## src/rtl/wbr_pkg.sv

```systemverilog
// Shared types and constants for the s349 wrapper boundary register sequencer.
package wbr_pkg;

  localparam int unsigned WBR_CHAIN_LEN = 3;
  localparam int unsigned WBR_CNT_W     = 4;

  typedef enum logic [2:0] {
    IDLE    = 3'd0,
    LOAD    = 3'd1,
    UPDATE  = 3'd2,
    CAPTURE = 3'd3,
    UNLOAD  = 3'd4,
    DONE    = 3'd5
  } wbr_seq_state_t;

endpackage

```

## src/rtl/wbr_bit_counter.sv

```systemverilog
// Clearable bit counter shared by the LOAD and UNLOAD shift phases.
// tc_c flags the last bit position (CHAIN_LEN-1).
module wbr_bit_counter #(
  parameter int unsigned CHAIN_LEN = 3,
  parameter int unsigned CNT_W     = 4
) (
  input  logic             clk,
  input  logic             rst_n,
  input  logic             clr,
  input  logic             inc,
  output logic [CNT_W-1:0] cnt,
  output logic             tc_c
);

  // Counter register; clear has priority over increment.
  always_ff @(posedge clk or negedge rst_n) begin
    if (!rst_n) begin
      cnt <= '0;
    end else if (clr) begin
      cnt <= '0;
    end else if (inc) begin
      cnt <= cnt + CNT_W'(1);
    end
  end

  assign tc_c = (cnt == CNT_W'(CHAIN_LEN - 1));

endmodule

```

## src/rtl/wbr_scan_seq.sv

```systemverilog
// Sequencer for the WBR shift chain: load-shift, update, capture, unload-shift,
// then present the collected response with a one-cycle resp_valid.
// Optional response compare enabled by defining WBR_SCAN_SEQ_CMP_EN.
module wbr_scan_seq
  import wbr_pkg::*;
#(
  parameter int unsigned CHAIN_LEN = WBR_CHAIN_LEN,
  parameter int unsigned CNT_W     = WBR_CNT_W
) (
  input  logic                 clk,
  input  logic                 WRSTN,
  input  logic                 start,
  input  logic [CHAIN_LEN-1:0] pattern_in,
  input  logic                 abort,
  output logic                 ready,
  output logic                 wbr_si,
  input  logic                 wbr_so,
  output logic                 wbr_shift,
  output logic                 wbr_update,
  output logic                 wbr_capture,
  output logic [CHAIN_LEN-1:0] resp_out,
  output logic                 resp_valid
`ifdef WBR_SCAN_SEQ_CMP_EN
  ,
  input  logic [CHAIN_LEN-1:0] expected_in,
  output logic                 fail,
  output logic                 fail_sticky
`endif
);

  wbr_seq_state_t       state_q, state_d;
  logic [CHAIN_LEN-1:0] pattern_q, resp_q, pat_nxt, resp_nxt;
  logic [CNT_W-1:0]     cnt, cnt_nxt;
  logic                 tc_c, cnt_clr, cnt_inc, load_pat, sample, finish, si_nxt;

  wbr_bit_counter #(
    .CHAIN_LEN (CHAIN_LEN),
    .CNT_W     (CNT_W)
  ) u_cnt (
    .clk   (clk),
    .rst_n (WRSTN),
    .clr   (cnt_clr),
    .inc   (cnt_inc),
    .cnt   (cnt),
    .tc_c  (tc_c)
  );

  // State register.
  always_ff @(posedge clk or negedge WRSTN) begin
    if (!WRSTN) begin
      state_q <= IDLE;
    end else begin
      state_q <= state_d;
    end
  end

  // Next state, counter control and next values of the registered outputs.
  always_comb begin
    state_d  = state_q;
    cnt_clr  = 1'b0;
    cnt_inc  = 1'b0;
    load_pat = 1'b0;
    sample   = 1'b0;
    finish   = 1'b0;
    case (state_q)
      IDLE:    if (start) begin
                 state_d  = LOAD;
                 load_pat = 1'b1;
               end
      LOAD:    if (tc_c) state_d = UPDATE;
               else      cnt_inc = 1'b1;
      UPDATE:  state_d = CAPTURE;
      CAPTURE: state_d = UNLOAD;
      UNLOAD:  begin
                 sample = 1'b1;
                 if (tc_c) begin
                   state_d = DONE;
                   finish  = 1'b1;
                 end else begin
                   cnt_inc = 1'b1;
                 end
               end
      DONE:    state_d = IDLE;
      default: state_d = IDLE;
    endcase
    // Abort beats every busy-state transition; in IDLE start is honoured.
    if (abort && (state_q != IDLE)) begin
      state_d = IDLE;
      sample  = 1'b0;
      finish  = 1'b0;
    end
    // Every state entry restarts the bit count.
    if (state_d != state_q) begin
      cnt_clr = 1'b1;
      cnt_inc = 1'b0;
    end
    cnt_nxt = cnt_clr ? '0 : (cnt_inc ? cnt + CNT_W'(1) : cnt);
    pat_nxt = load_pat ? pattern_in : pattern_q;
    si_nxt   = 1'b0;
    resp_nxt = resp_q;
    for (int unsigned i = 0; i < CHAIN_LEN; i++) begin
      if (cnt_nxt == CNT_W'(i)) si_nxt = pat_nxt[i];
      if (cnt == CNT_W'(i)) resp_nxt[i] = wbr_so;
    end
  end

  // Registered chain controls and data registers, decoded from the next state.
  always_ff @(posedge clk or negedge WRSTN) begin
    if (!WRSTN) begin
      ready       <= 1'b1;
      wbr_si      <= 1'b0;
      wbr_shift   <= 1'b0;
      wbr_update  <= 1'b0;
      wbr_capture <= 1'b0;
      resp_valid  <= 1'b0;
      pattern_q   <= '0;
      resp_q      <= '0;
      resp_out    <= '0;
    end else begin
      ready       <= (state_d == IDLE);
      wbr_shift   <= (state_d == LOAD) || (state_d == UNLOAD);
      wbr_update  <= (state_d == UPDATE);
      wbr_capture <= (state_d == CAPTURE);
      resp_valid  <= (state_d == DONE);
      wbr_si      <= (state_d == LOAD) ? si_nxt : 1'b0;
      pattern_q   <= pat_nxt;
      if (sample) resp_q <= resp_nxt;
      if (finish) resp_out <= resp_nxt;
    end
  end

`ifdef WBR_SCAN_SEQ_CMP_EN
  logic [CHAIN_LEN-1:0] expected_q;

  // Response compare: fail follows each finished run, fail_sticky only clears on reset.
  always_ff @(posedge clk or negedge WRSTN) begin
    if (!WRSTN) begin
      expected_q  <= '0;
      fail        <= 1'b0;
      fail_sticky <= 1'b0;
    end else begin
      if (load_pat) expected_q <= expected_in;
      if (finish) begin
        fail        <= (resp_nxt != expected_q);
        fail_sticky <= fail_sticky | (resp_nxt != expected_q);
      end
    end
  end
`endif

endmodule

```

## config.mk

```make
export PLATFORM = ihp-sg13g2
export DESIGN_NAME = wbr_scan_seq
export DESIGN_NICKNAME = d
export VERILOG_FILES = /design/src/rtl/wbr_pkg.sv /design/src/rtl/wbr_bit_counter.sv /design/src/rtl/wbr_scan_seq.sv
export SDC_FILE = /design/constraint.sdc
export NUM_CORES = 1
export LEC_CHECK = 0
export BUFFER_PORTS_ARGS = -buffer_cell sg13g2_buf_2
export CAP_MARGIN = 25
export CORE_MARGIN = 24
export CORE_UTILIZATION = 41
export CTS_CLUSTER_SIZE = 5
export DETAILED_ROUTE_END_ITERATION = 6
export GPL_TIMING_DRIVEN = 0
export HOLD_SLACK_MARGIN = 0.1
export SLEW_MARGIN = 20
export SYNTH_ARGS = -nofsm -noshare
export SYNTH_HDL_FRONTEND = slang
export SYNTH_HIERARCHICAL = 1
export SYNTH_SLANG_ARGS = --single-unit
```

## constraint.sdc

```tcl
create_clock -name clk -period 1.8 [get_ports clk]
set_clock_uncertainty 0.15 [all_clocks]
set_input_delay 0.36 -clock clk [delete_from_list [all_inputs] [get_ports clk]]
set_output_delay 0.36 -clock clk [all_outputs]
set_load 0.02 [all_outputs]
```

==> run_results.csv, run 1 <==
group,metric,value,unit
sta,drv_slew,0,
cells_and_area,area_delta_synth_final,14.7,%
detailed_routing,metal4_wirelength,183,um
synth,synthTopCellsByCount,"dfrbpq_1, nor2_1, inv_1, mux2_1, nand2_1",
detailed_routing,route.metal3.wl,1570,um
place,port_buffers,16,
die,ios,17,
synth,synth_top_cell_by_area,"dfrbpq_1",
outcome,status,"completed",
detailed_routing,viasPerCell,6.31,
global_route,grt-ovfl-total,0,
sta,max_slew_margin,83.6,%
detailed_routing,via_count,896,
sta,finalCriticalPeriod,1.62,ns
min_path,worstHoldPathType,"reg -> reg",
detailed_routing,antenna_left,0,
clock_network,clock_latency,0.19,ns
place,dp_hpwl,2680,um
sta,drv_fanout,0,
synth,synth_comb_area_leader,"simple AND/OR/NAND/NOR gates",
synth,ys_types,30,
die,tap_cells,0,
detailed_routing,routed_wirelength,3460,um
job,max_cap_violations,0,
clock_network,clk_pin_slew,0.04,ns
power_and_ir_drop,power.density,507,nW/um^2
worst_setup_path,worst-path-max-fanout,8,
cells_and_area,fin_area,2350,sq um
die,die_h,119,um
die,initial_utilization,42.6,%
die,die_w,119,um
sta,finalCritPeriodShare,90.1,%
power_and_ir_drop,irDropWorstVdd,3.57,mV
cells_and_area,drive_gt1_share,21.1,%
synth,postSynthRegisterBits,22,
die,core,4800,sq um
clock_network,htreeDepth,2,
synth,synthMuxAreaShare,9.94,%
global_route,grt_max_degree,9,
sta,hold_viol,0,
sta,tns,0,ns
clock_network,cts.root.buffer_cell,"buf_4",
synth,synth_compound_area_share,6.03,%
synth,ys.flop_type,"dfrbpq_1",
cells_and_area,seq_area,1080,sq um
place,place_congestion,0.481,
global_route,grt_pass1_wl,5690,um
clock_network,numCtsBuffers,5,
sta,setup_ws,0.179,ns
power_and_ir_drop,leakage,162,nW
clock_network,post-cts-setup-buffers,0,
clock_network,clock_path_buffers,2,
synth,synthSimpleGateAreaFrac,22.8,%
cells_and_area,multi_input_area,865,sq um
synth,synth_area_per_cell,18.8,sq um
detailed_routing,drcViolationCount,0,
synth,ys_seq_area_share,52.7,%
sta,setup_violations,0,
sta,fmax,0.617,GHz
synth,yosys_warnings,4,
place,placed_area,2260,sq um
cells_and_area,final_core_util,48.9,%
global_route,antenna_found_initial,0,
worst_setup_path,path_class,"reg -> reg",
worst_setup_path,worst-endpoint-arrival,1.54,ns
detailed_routing,drtIter0Drc,133,
synth,synth_area_leaders,"dfrbpq_1, mux2_1, nor2_1, nand2_1, nand3b_1",
synth,yosysTopAreaCellShare,52.7,%
power_and_ir_drop,power,1.19,mW
synth,syn_area,2040,sq um
cells_and_area,antenna_cells,0,
global_route,grt_usage,3.73,%
die,num_rows,18,
global_route,grt_pass1_vias,925,
clock_network,cts_hold_buf,0,
worst_setup_path,startpoint_type,"register",
sta,tightestPinTransition,0.412,ns
detailed_routing,wire_per_inst,24.3,um
place,dp.cells,135,
cells_and_area,fillers,289,
clock_network,cts_tree,"built",
place,dpl_worst_slack,0.209,ns
detailed_routing,drt_pass1_iterations,4,
worst_setup_path,endpoint_kind,"register",
die,dieArea,14100,sq um
worst_setup_path,required,1.72,ns
synth,synth_most_common_cell,"dfrbpq_1",
clock_network,cts_resized,0,
clock_network,numClockSinks,22,
sta,grt_setup_unrepaired,"false",
synth,syn_inst,109,
sta,hold_ws,0.168,ns
synth,yosys.area_share.xor_xnor,3.55,%
cells_and_area,num-nets-final,150,
cells_and_area,fin_cells,142,
detailed_routing,wl_metal2,1710,um
synth,syn_nets,117,
## flip-flops by register name (all words and copies together), names as in the netlist
signal,count
wbr_capture,1
state_q,3
ready,1
u_cnt/cnt,4
wbr_update,1
wbr_si,1
wbr_shift,1
resp_q,3
resp_out,3
pattern_q,3
resp_valid,1
## layout by cell type (no fill, tap or decap), types with 3 or more instances in the layout
| cell type | n |
|---|---|
| a21oi_1 | 4 |
| a22oi_1 | 3 |
| buf_1 | 11 |
| buf_2 | 16 |
| buf_4 | 5 |
| dfrbpq_1 | 22 |
| inv_1 | 11 |
| mux2_1 | 9 |
| nand2_1 | 9 |
| nand3_1 | 4 |
| nand3b_1 | 4 |
| nand4_1 | 3 |
| nor2_1 | 11 |
| o21ai_1 | 3 |
| xnor2_1 | 3 |
## final timing paths
path / startpoint / slack, ns / end / cells after the start
worst max register to register: u_cnt/cnt[0] / 0.18 / wbr_si / 8
worst max-delay path: u_cnt/cnt[0] / 0.18 / wbr_si / 8
max in group asynchronous: WRSTN / 0.89 / u_cnt/cnt[2] / 3
worst min-delay path: resp_out[2] / 0.17 / resp_out[2] / 1
worst min register to register: resp_out[2] / 0.17 / resp_out[2] / 1
min in group asynchronous: WRSTN / 0.30 / wbr_si / 2
## layout make-up
class	instances	area share, %
Timing Repair Buffer	26	9.28
Clock inverter	2	0.464
Inverter	9	2.09
Clock buffer	5	3.09
Sequential cell	22	45.9
Buffer	2	2.24
Multi-Input combinational cell	76	36.9
## per-layer routing
| layer | share of wire (%) | GRT usage, % | up-vias |
|---|---|---|---|
| Metal5 | 0 | 0 | - |
| Metal4 | 5.3 | 0.303 | 0 |
| Metal3 | 45 | 5.54 | 27 |
| Metal2 | 49 | 9.60 | 408 |
| Metal1 | - | - | 461 |
## logic make-up after synthesis
logic type | Yosys count
buffers and inverters | 11
XOR/XNOR | 5
AND/OR/NAND/NOR | 48
flip-flops | 22
AO/OA/AOI/OAI | 12
multiplexers | 11
## worst max-delay path, stage by stage, from the launching register on
cell and delay [ns]:
dfrbpq_1 0.18, buf_1 0.10, nor4_1 0.38, nor4_2 0.13, buf_1 0.17, nand3_1 0.09, nor2_1 0.05, or4_1 0.19
a21oi_2 0.07
## power breakdown
| part | internal, mW | switching, mW |
|---|---|---|
| logic | 0.111 | 0.120 |
| registers | 0.732 | 0.0127 |
| clock network | 0.106 | 0.109 |
No activity file was read; power rests on OpenSTA's default activity.
==> run 2: changes to the inputs <==
--- a/config.mk
+++ b/config.mk
@@ -13,6 +13,7 @@
 export DETAILED_ROUTE_END_ITERATION = 6
 export GPL_TIMING_DRIVEN = 0
 export HOLD_SLACK_MARGIN = 0.1
+export REMOVE_ABC_BUFFERS = 1
 export SLEW_MARGIN = 20
 export SYNTH_ARGS = -nofsm -noshare
 export SYNTH_HDL_FRONTEND = slang
==> run_results.csv, run 2 (synthesis gave the netlist of run 1 again) <==
group,metric,value,unit
clock_network,cts_resized,0,
clock_network,clock_path_buffers,2,
sta,grt_setup_unrepaired,"false",
die,ios,17,
cells_and_area,area_delta_synth_final,12.2,%
detailed_routing,wire_per_inst,22.9,um
die,die_w,119,um
place,place_congestion,0.496,
sta,fmax,0.612,GHz
die,initial_utilization,42.6,%
place,dp_hpwl,2490,um
worst_setup_path,path_class,"reg -> reg",
sta,setup_violations,0,
power_and_ir_drop,seqPwrFrac,63.8,%
worst_setup_path,worst-path-max-fanout,8,
cells_and_area,seq_area,1080,sq um
job,max_cap_violations,0,
sta,hold_viol,0,
sta,finalCritPeriodShare,90.7,%
sta,max_slew_margin,83.7,%
detailed_routing,routed_wirelength,3200,um
clock_network,cts.root.buffer_cell,"buf_4",
power_and_ir_drop,power.density,507,nW/um^2
die,tap_cells,0,
clock_network,htreeDepth,2,
worst_setup_path,required,1.72,ns
die,core,4800,sq um
power_and_ir_drop,leakage,166,nW
global_route,antenna_found_initial,0,
sta,tns,0,ns
power_and_ir_drop,pwr-share-clk,18.5,%
worst_setup_path,startpoint_type,"register",
detailed_routing,drtIter0Drc,39,
cells_and_area,largest_reg_flops,4,
global_route,grt_pass1_wl,5310,um
sta,drv_fanout,0,
place,port_buffers,16,
detailed_routing,drt_pass1_iterations,4,
die,dieArea,14100,sq um
cells_and_area,fillers,285,
die,die_h,119,um
sta,finalCriticalPeriod,1.63,ns
clock_network,post-cts-setup-buffers,0,
die,num_rows,18,
power_and_ir_drop,switchingPower,0.234,mW
cells_and_area,drive_gt1_share,20.7,%
clock_network,cts_hold_buf,0,
global_route,grt_pass1_vias,920,
detailed_routing,drcViolationCount,0,
min_path,worstHoldPathType,"reg -> reg",
cells_and_area,num-nets-final,148,
cells_and_area,antenna_cells,0,
clock_network,cts_tree,"built",
cells_and_area,multi_input_area,865,sq um
clock_network,clock_latency,0.19,ns
worst_setup_path,worst-endpoint-arrival,1.55,ns
detailed_routing,viasPerCell,6.01,
power_and_ir_drop,power_frac_comb,17.7,%
sta,tightestPinTransition,0.407,ns
sta,drv_slew,0,
clock_network,clk_pin_slew,0.05,ns
power_and_ir_drop,power,1.16,mW
power_and_ir_drop,switching_share,20.2,%
global_route,grt_max_degree,9,
global_route,grt-ovfl-total,0,
power_and_ir_drop,irDropWorstVdd,2.84,mV
outcome,status,"completed",
worst_setup_path,endpoint_kind,"register",
global_route,grt_usage,3.46,%
clock_network,numCtsBuffers,5,
clock_network,numClockSinks,22,
power_and_ir_drop,internal_power,0.929,mW
detailed_routing,via_count,841,
detailed_routing,antenna_left,0,
cells_and_area,final_common_cell,"dfrbpq_1",
cells_and_area,most-common-layout-cells,"dfrbpq_1, buf_2, inv_1, nor2_1, buf_1",
cells_and_area,regMostFlops,"u_cnt/cnt",
[run 2: cell types whose count changed in the layout (fill, tap and decap cells not counted)]
cell	previous run	this run
buf_16	1	0
buf_1	11	10
[run 2: worst max-delay path, cell delays in order (launching register included)]
cell      delay (ns)
dfrbpq_1        0.18
buf_1           0.10
nor4_1          0.38
nor4_2          0.12
buf_1           0.18
nand3_1         0.09
nor2_1          0.04
or4_1           0.19
a21oi_2         0.07
[run 2: path summary, 6_finish.rpt]
kind                                 to  cells past startpoint         start  slack (ns)
hold reg to reg            pattern_q[2]                      2  pattern_q[2]        0.17
setup reg to reg                 wbr_si                      8  u_cnt/cnt[0]        0.17
max in group asynchronous    resp_valid                      3         WRSTN        0.81
hold / removal             pattern_q[2]                      2  pattern_q[2]        0.17
setup / recovery                 wbr_si                      8  u_cnt/cnt[0]        0.17
min in group asynchronous  pattern_q[1]                      2         WRSTN        0.43
[run 2: cell type report]
| type | count | share of cell area (%) |
|---|---|---|
| clock buffers | 5 | 3.16 |
| clock inverters | 2 | 0.475 |
| multi-input cells | 76 | 37.7 |
| flip-flops and latches | 22 | 47.0 |
| inverters | 9 | 2.14 |
| repair buffers | 26 | 9.49 |
[run 2: power by group through the flow]
| stage | Combinational (mW) | Clock, mW | Sequential, mW |
|---|---|---|---|
| floorplan | 0.123 | 0 | 0.771 |
| global placement | 0.175 | 0 | 0.769 |
| detailed placement | 0.207 | 0 | 0.751 |
| CTS | 0.209 | 0.221 | 0.743 |
| global route | 0.233 | 0.237 | 0.745 |
| finish | 0.206 | 0.215 | 0.742 |
[run 2: metal layers]
layer	vias to the layer above	wire length (um)	GRT usage (%)
Metal3	6	1560	5.82
Metal5	-	0	0
Metal2	377	1620	8.32
Metal1	458	-	-
Metal4	0	13	0
[run 2: stage by stage]
step	util [%]	hold slack (ns)	area (sq um)	setup slack [ns]	std cells
2_1_floorplan	-	0.138	1990	0.335	107
3_3_place_gp	44.5	0.153	2140	0.122	123
3_5_place_dp	46.0	0.160	2210	0.216	133
4_1_cts	47.8	0.174	2290	0.192	140
5_1_grt	47.8	0.182	2290	0.0568	140
6_report	47.8	0.169	2290	0.167	140
==> run 3: changes to the inputs <==
--- a/config.mk
+++ b/config.mk
@@ -5,12 +5,12 @@
 export SDC_FILE = /design/constraint.sdc
 export NUM_CORES = 1
 export LEC_CHECK = 0
-export BUFFER_PORTS_ARGS = -buffer_cell sg13g2_buf_2
 export CAP_MARGIN = 25
 export CORE_MARGIN = 24
 export CORE_UTILIZATION = 41
 export CTS_CLUSTER_SIZE = 5
 export DETAILED_ROUTE_END_ITERATION = 6
+export DONT_BUFFER_PORTS = 1
 export GPL_TIMING_DRIVEN = 0
 export HOLD_SLACK_MARGIN = 0.1
 export REMOVE_ABC_BUFFERS = 1
==> run_results.csv, run 3 (synthesis gave the netlist of run 1 again) <==
group,metric,value,unit
clock_network,htreeDepth,2,
place,dp_hpwl,2270,um
worst_setup_path,cpPeakStageDelay,0.40,ns
global_route,grt_pass1_vias,813,
power_and_ir_drop,leakage,176,nW
worst_setup_path,crit_chain,"buf_1, nor4_1, nor4_2, buf_1, nand3_1, nor2_1, or4_1, a21oi_2",
min_path,worstHoldPathType,"in -> reg",
clock_network,cts_tree,"built",
clock_network,cts_resized,0,
global_route,grt_usage,3.18,%
sta,drv_fanout,0,
cells_and_area,largest_reg_flops,4,
cells_and_area,num-nets-final,130,
worst_setup_path,endpoint_kind,"register",
clock_network,clock_latency,0.19,ns
sta,finalCriticalPeriod,1.65,ns
worst_setup_path,required,1.71,ns
die,tap_cells,0,
detailed_routing,drcViolationCount,0,
detailed_routing,drtIter0Drc,39,
detailed_routing,wire_per_inst,24.5,um
global_route,grt_pass1_wl,4910,um
sta,setup_violations,0,
die,ios,17,
worst_setup_path,crit_slowest_cell,"nor4_1",
worst_setup_path,path_class,"reg -> reg",
clock_network,clock_path_buffers,2,
detailed_routing,antenna_left,0,
global_route,antenna_found_initial,0,
worst_setup_path,worst-endpoint-arrival,1.57,ns
outcome,status,"completed",
cells_and_area,regMostFlops,"u_cnt/cnt",
die,die_w,119,um
sta,tns,0,ns
global_route,grt_max_degree,23,
die,num_rows,18,
worst_setup_path,worst-path-max-fanout,8,
detailed_routing,via_count,790,
clock_network,numClockSinks,22,
detailed_routing,drt_pass1_iterations,4,
sta,fmax,0.604,GHz
place,port_buffers,0,
sta,max_slew_margin,82.9,%
die,initial_utilization,42.6,%
power_and_ir_drop,power.density,531,nW/um^2
die,dieArea,14100,sq um
power_and_ir_drop,irDropWorstVdd,3.12,mV
die,core,4800,sq um
cells_and_area,drive_gt1_share,10.7,%
global_route,grt-ovfl-total,0,
place,dpl_worst_slack,0.179,ns
job,max_cap_violations,0,
sta,hold_viol,0,
sta,tightestPinTransition,0.429,ns
clock_network,clk_pin_slew,0.05,ns
sta,setup_ws,0.145,ns
cells_and_area,final_common_cell,"dfrbpq_1",
detailed_routing,viasPerCell,6.48,
worst_setup_path,cp.buffers_inverters,2,
sta,drv_slew,0,
die,die_h,119,um
detailed_routing,routed_wirelength,2980,um
cells_and_area,antenna_cells,0,
worst_setup_path,crit_family,"simple AND/OR/NAND/NOR gates",
clock_network,numCtsBuffers,5,
cells_and_area,fillers,281,
place,place_congestion,0.486,
clock_network,post-cts-setup-buffers,0,
sta,finalCritPeriodShare,91.9,%
worst_setup_path,cpMostUsedCell,"buf_1",
worst_setup_path,startpoint_type,"register",
sta,grt_setup_unrepaired,"false",
clock_network,cts.root.buffer_cell,"buf_4",
cells_and_area,most-common-layout-cells,"dfrbpq_1, inv_1, nor2_1",
cells_and_area,area_delta_synth_final,4.79,%
-- run 3: power breakdown --
group,internal [mW],switching [mW]
clock,0.106,0.107
combinational,0.0789,0.0949
sequential,0.732,0.0198
-- run 3: final timing paths --
check,end,slack (ns),depth (start not counted),start
setup / recovery,wbr_si,0.15,8,u_cnt/cnt[0]
hold / removal,state_q[1],0.10,1,abort
setup reg to reg,wbr_si,0.15,8,u_cnt/cnt[0]
hold reg to reg,pattern_q[2],0.17,2,pattern_q[2]
max in group asynchronous,resp_valid,1.35,0,WRSTN
min in group asynchronous,wbr_shift,0.12,0,WRSTN
-- run 3: metal layers --
layer | vias up | wire [um] | global-route usage [%]
Metal5 | - | 0 | 0
Metal1 | 423 | - | -
Metal3 | 8 | 1500 | 5.46
Metal4 | 0 | 27 | 0
Metal2 | 359 | 1460 | 7.48
-- run 3: timing repair --
action / in CTS / in global routing
hold buffers: 1 / 0
hold endpoints to repair: 1 / 0
endpoints found under the setup margin: 0 / 0
-- run 3: layout make-up --
cell class	count	area (sq um)	area share, %
Clock inverter	2	10.9	0.508
Sequential cell	22	1080	50.3
Timing Repair Buffer	8	67.1	3.13
Clock buffer	5	72.6	3.39
Inverter	9	49.0	2.29
Multi-Input combinational cell	76	865	40.4
-- run 3: worst reg2reg max path, stage by stage (launching register included) --
cell	delay, ns
dfrbpq_1	0.18
buf_1	0.10
nor4_1	0.40
nor4_2	0.13
buf_1	0.18
nand3_1	0.09
nor2_1	0.04
or4_1	0.20
a21oi_2	0.07
-- run 3: through the flow --
stage	utilization, %	hold slack (ns)	area (sq um)	power (mW)	cells
3_3_place_gp	41.5	0.154	1990	0.921	107
4_1_cts	44.6	0.101	2140	1.14	122
2_1_floorplan	-	0.138	1990	0.894	107
6_report	44.6	0.105	2140	1.14	122
3_5_place_dp	42.6	0.160	2040	0.934	114
5_1_grt	44.6	0.104	2140	1.19	122
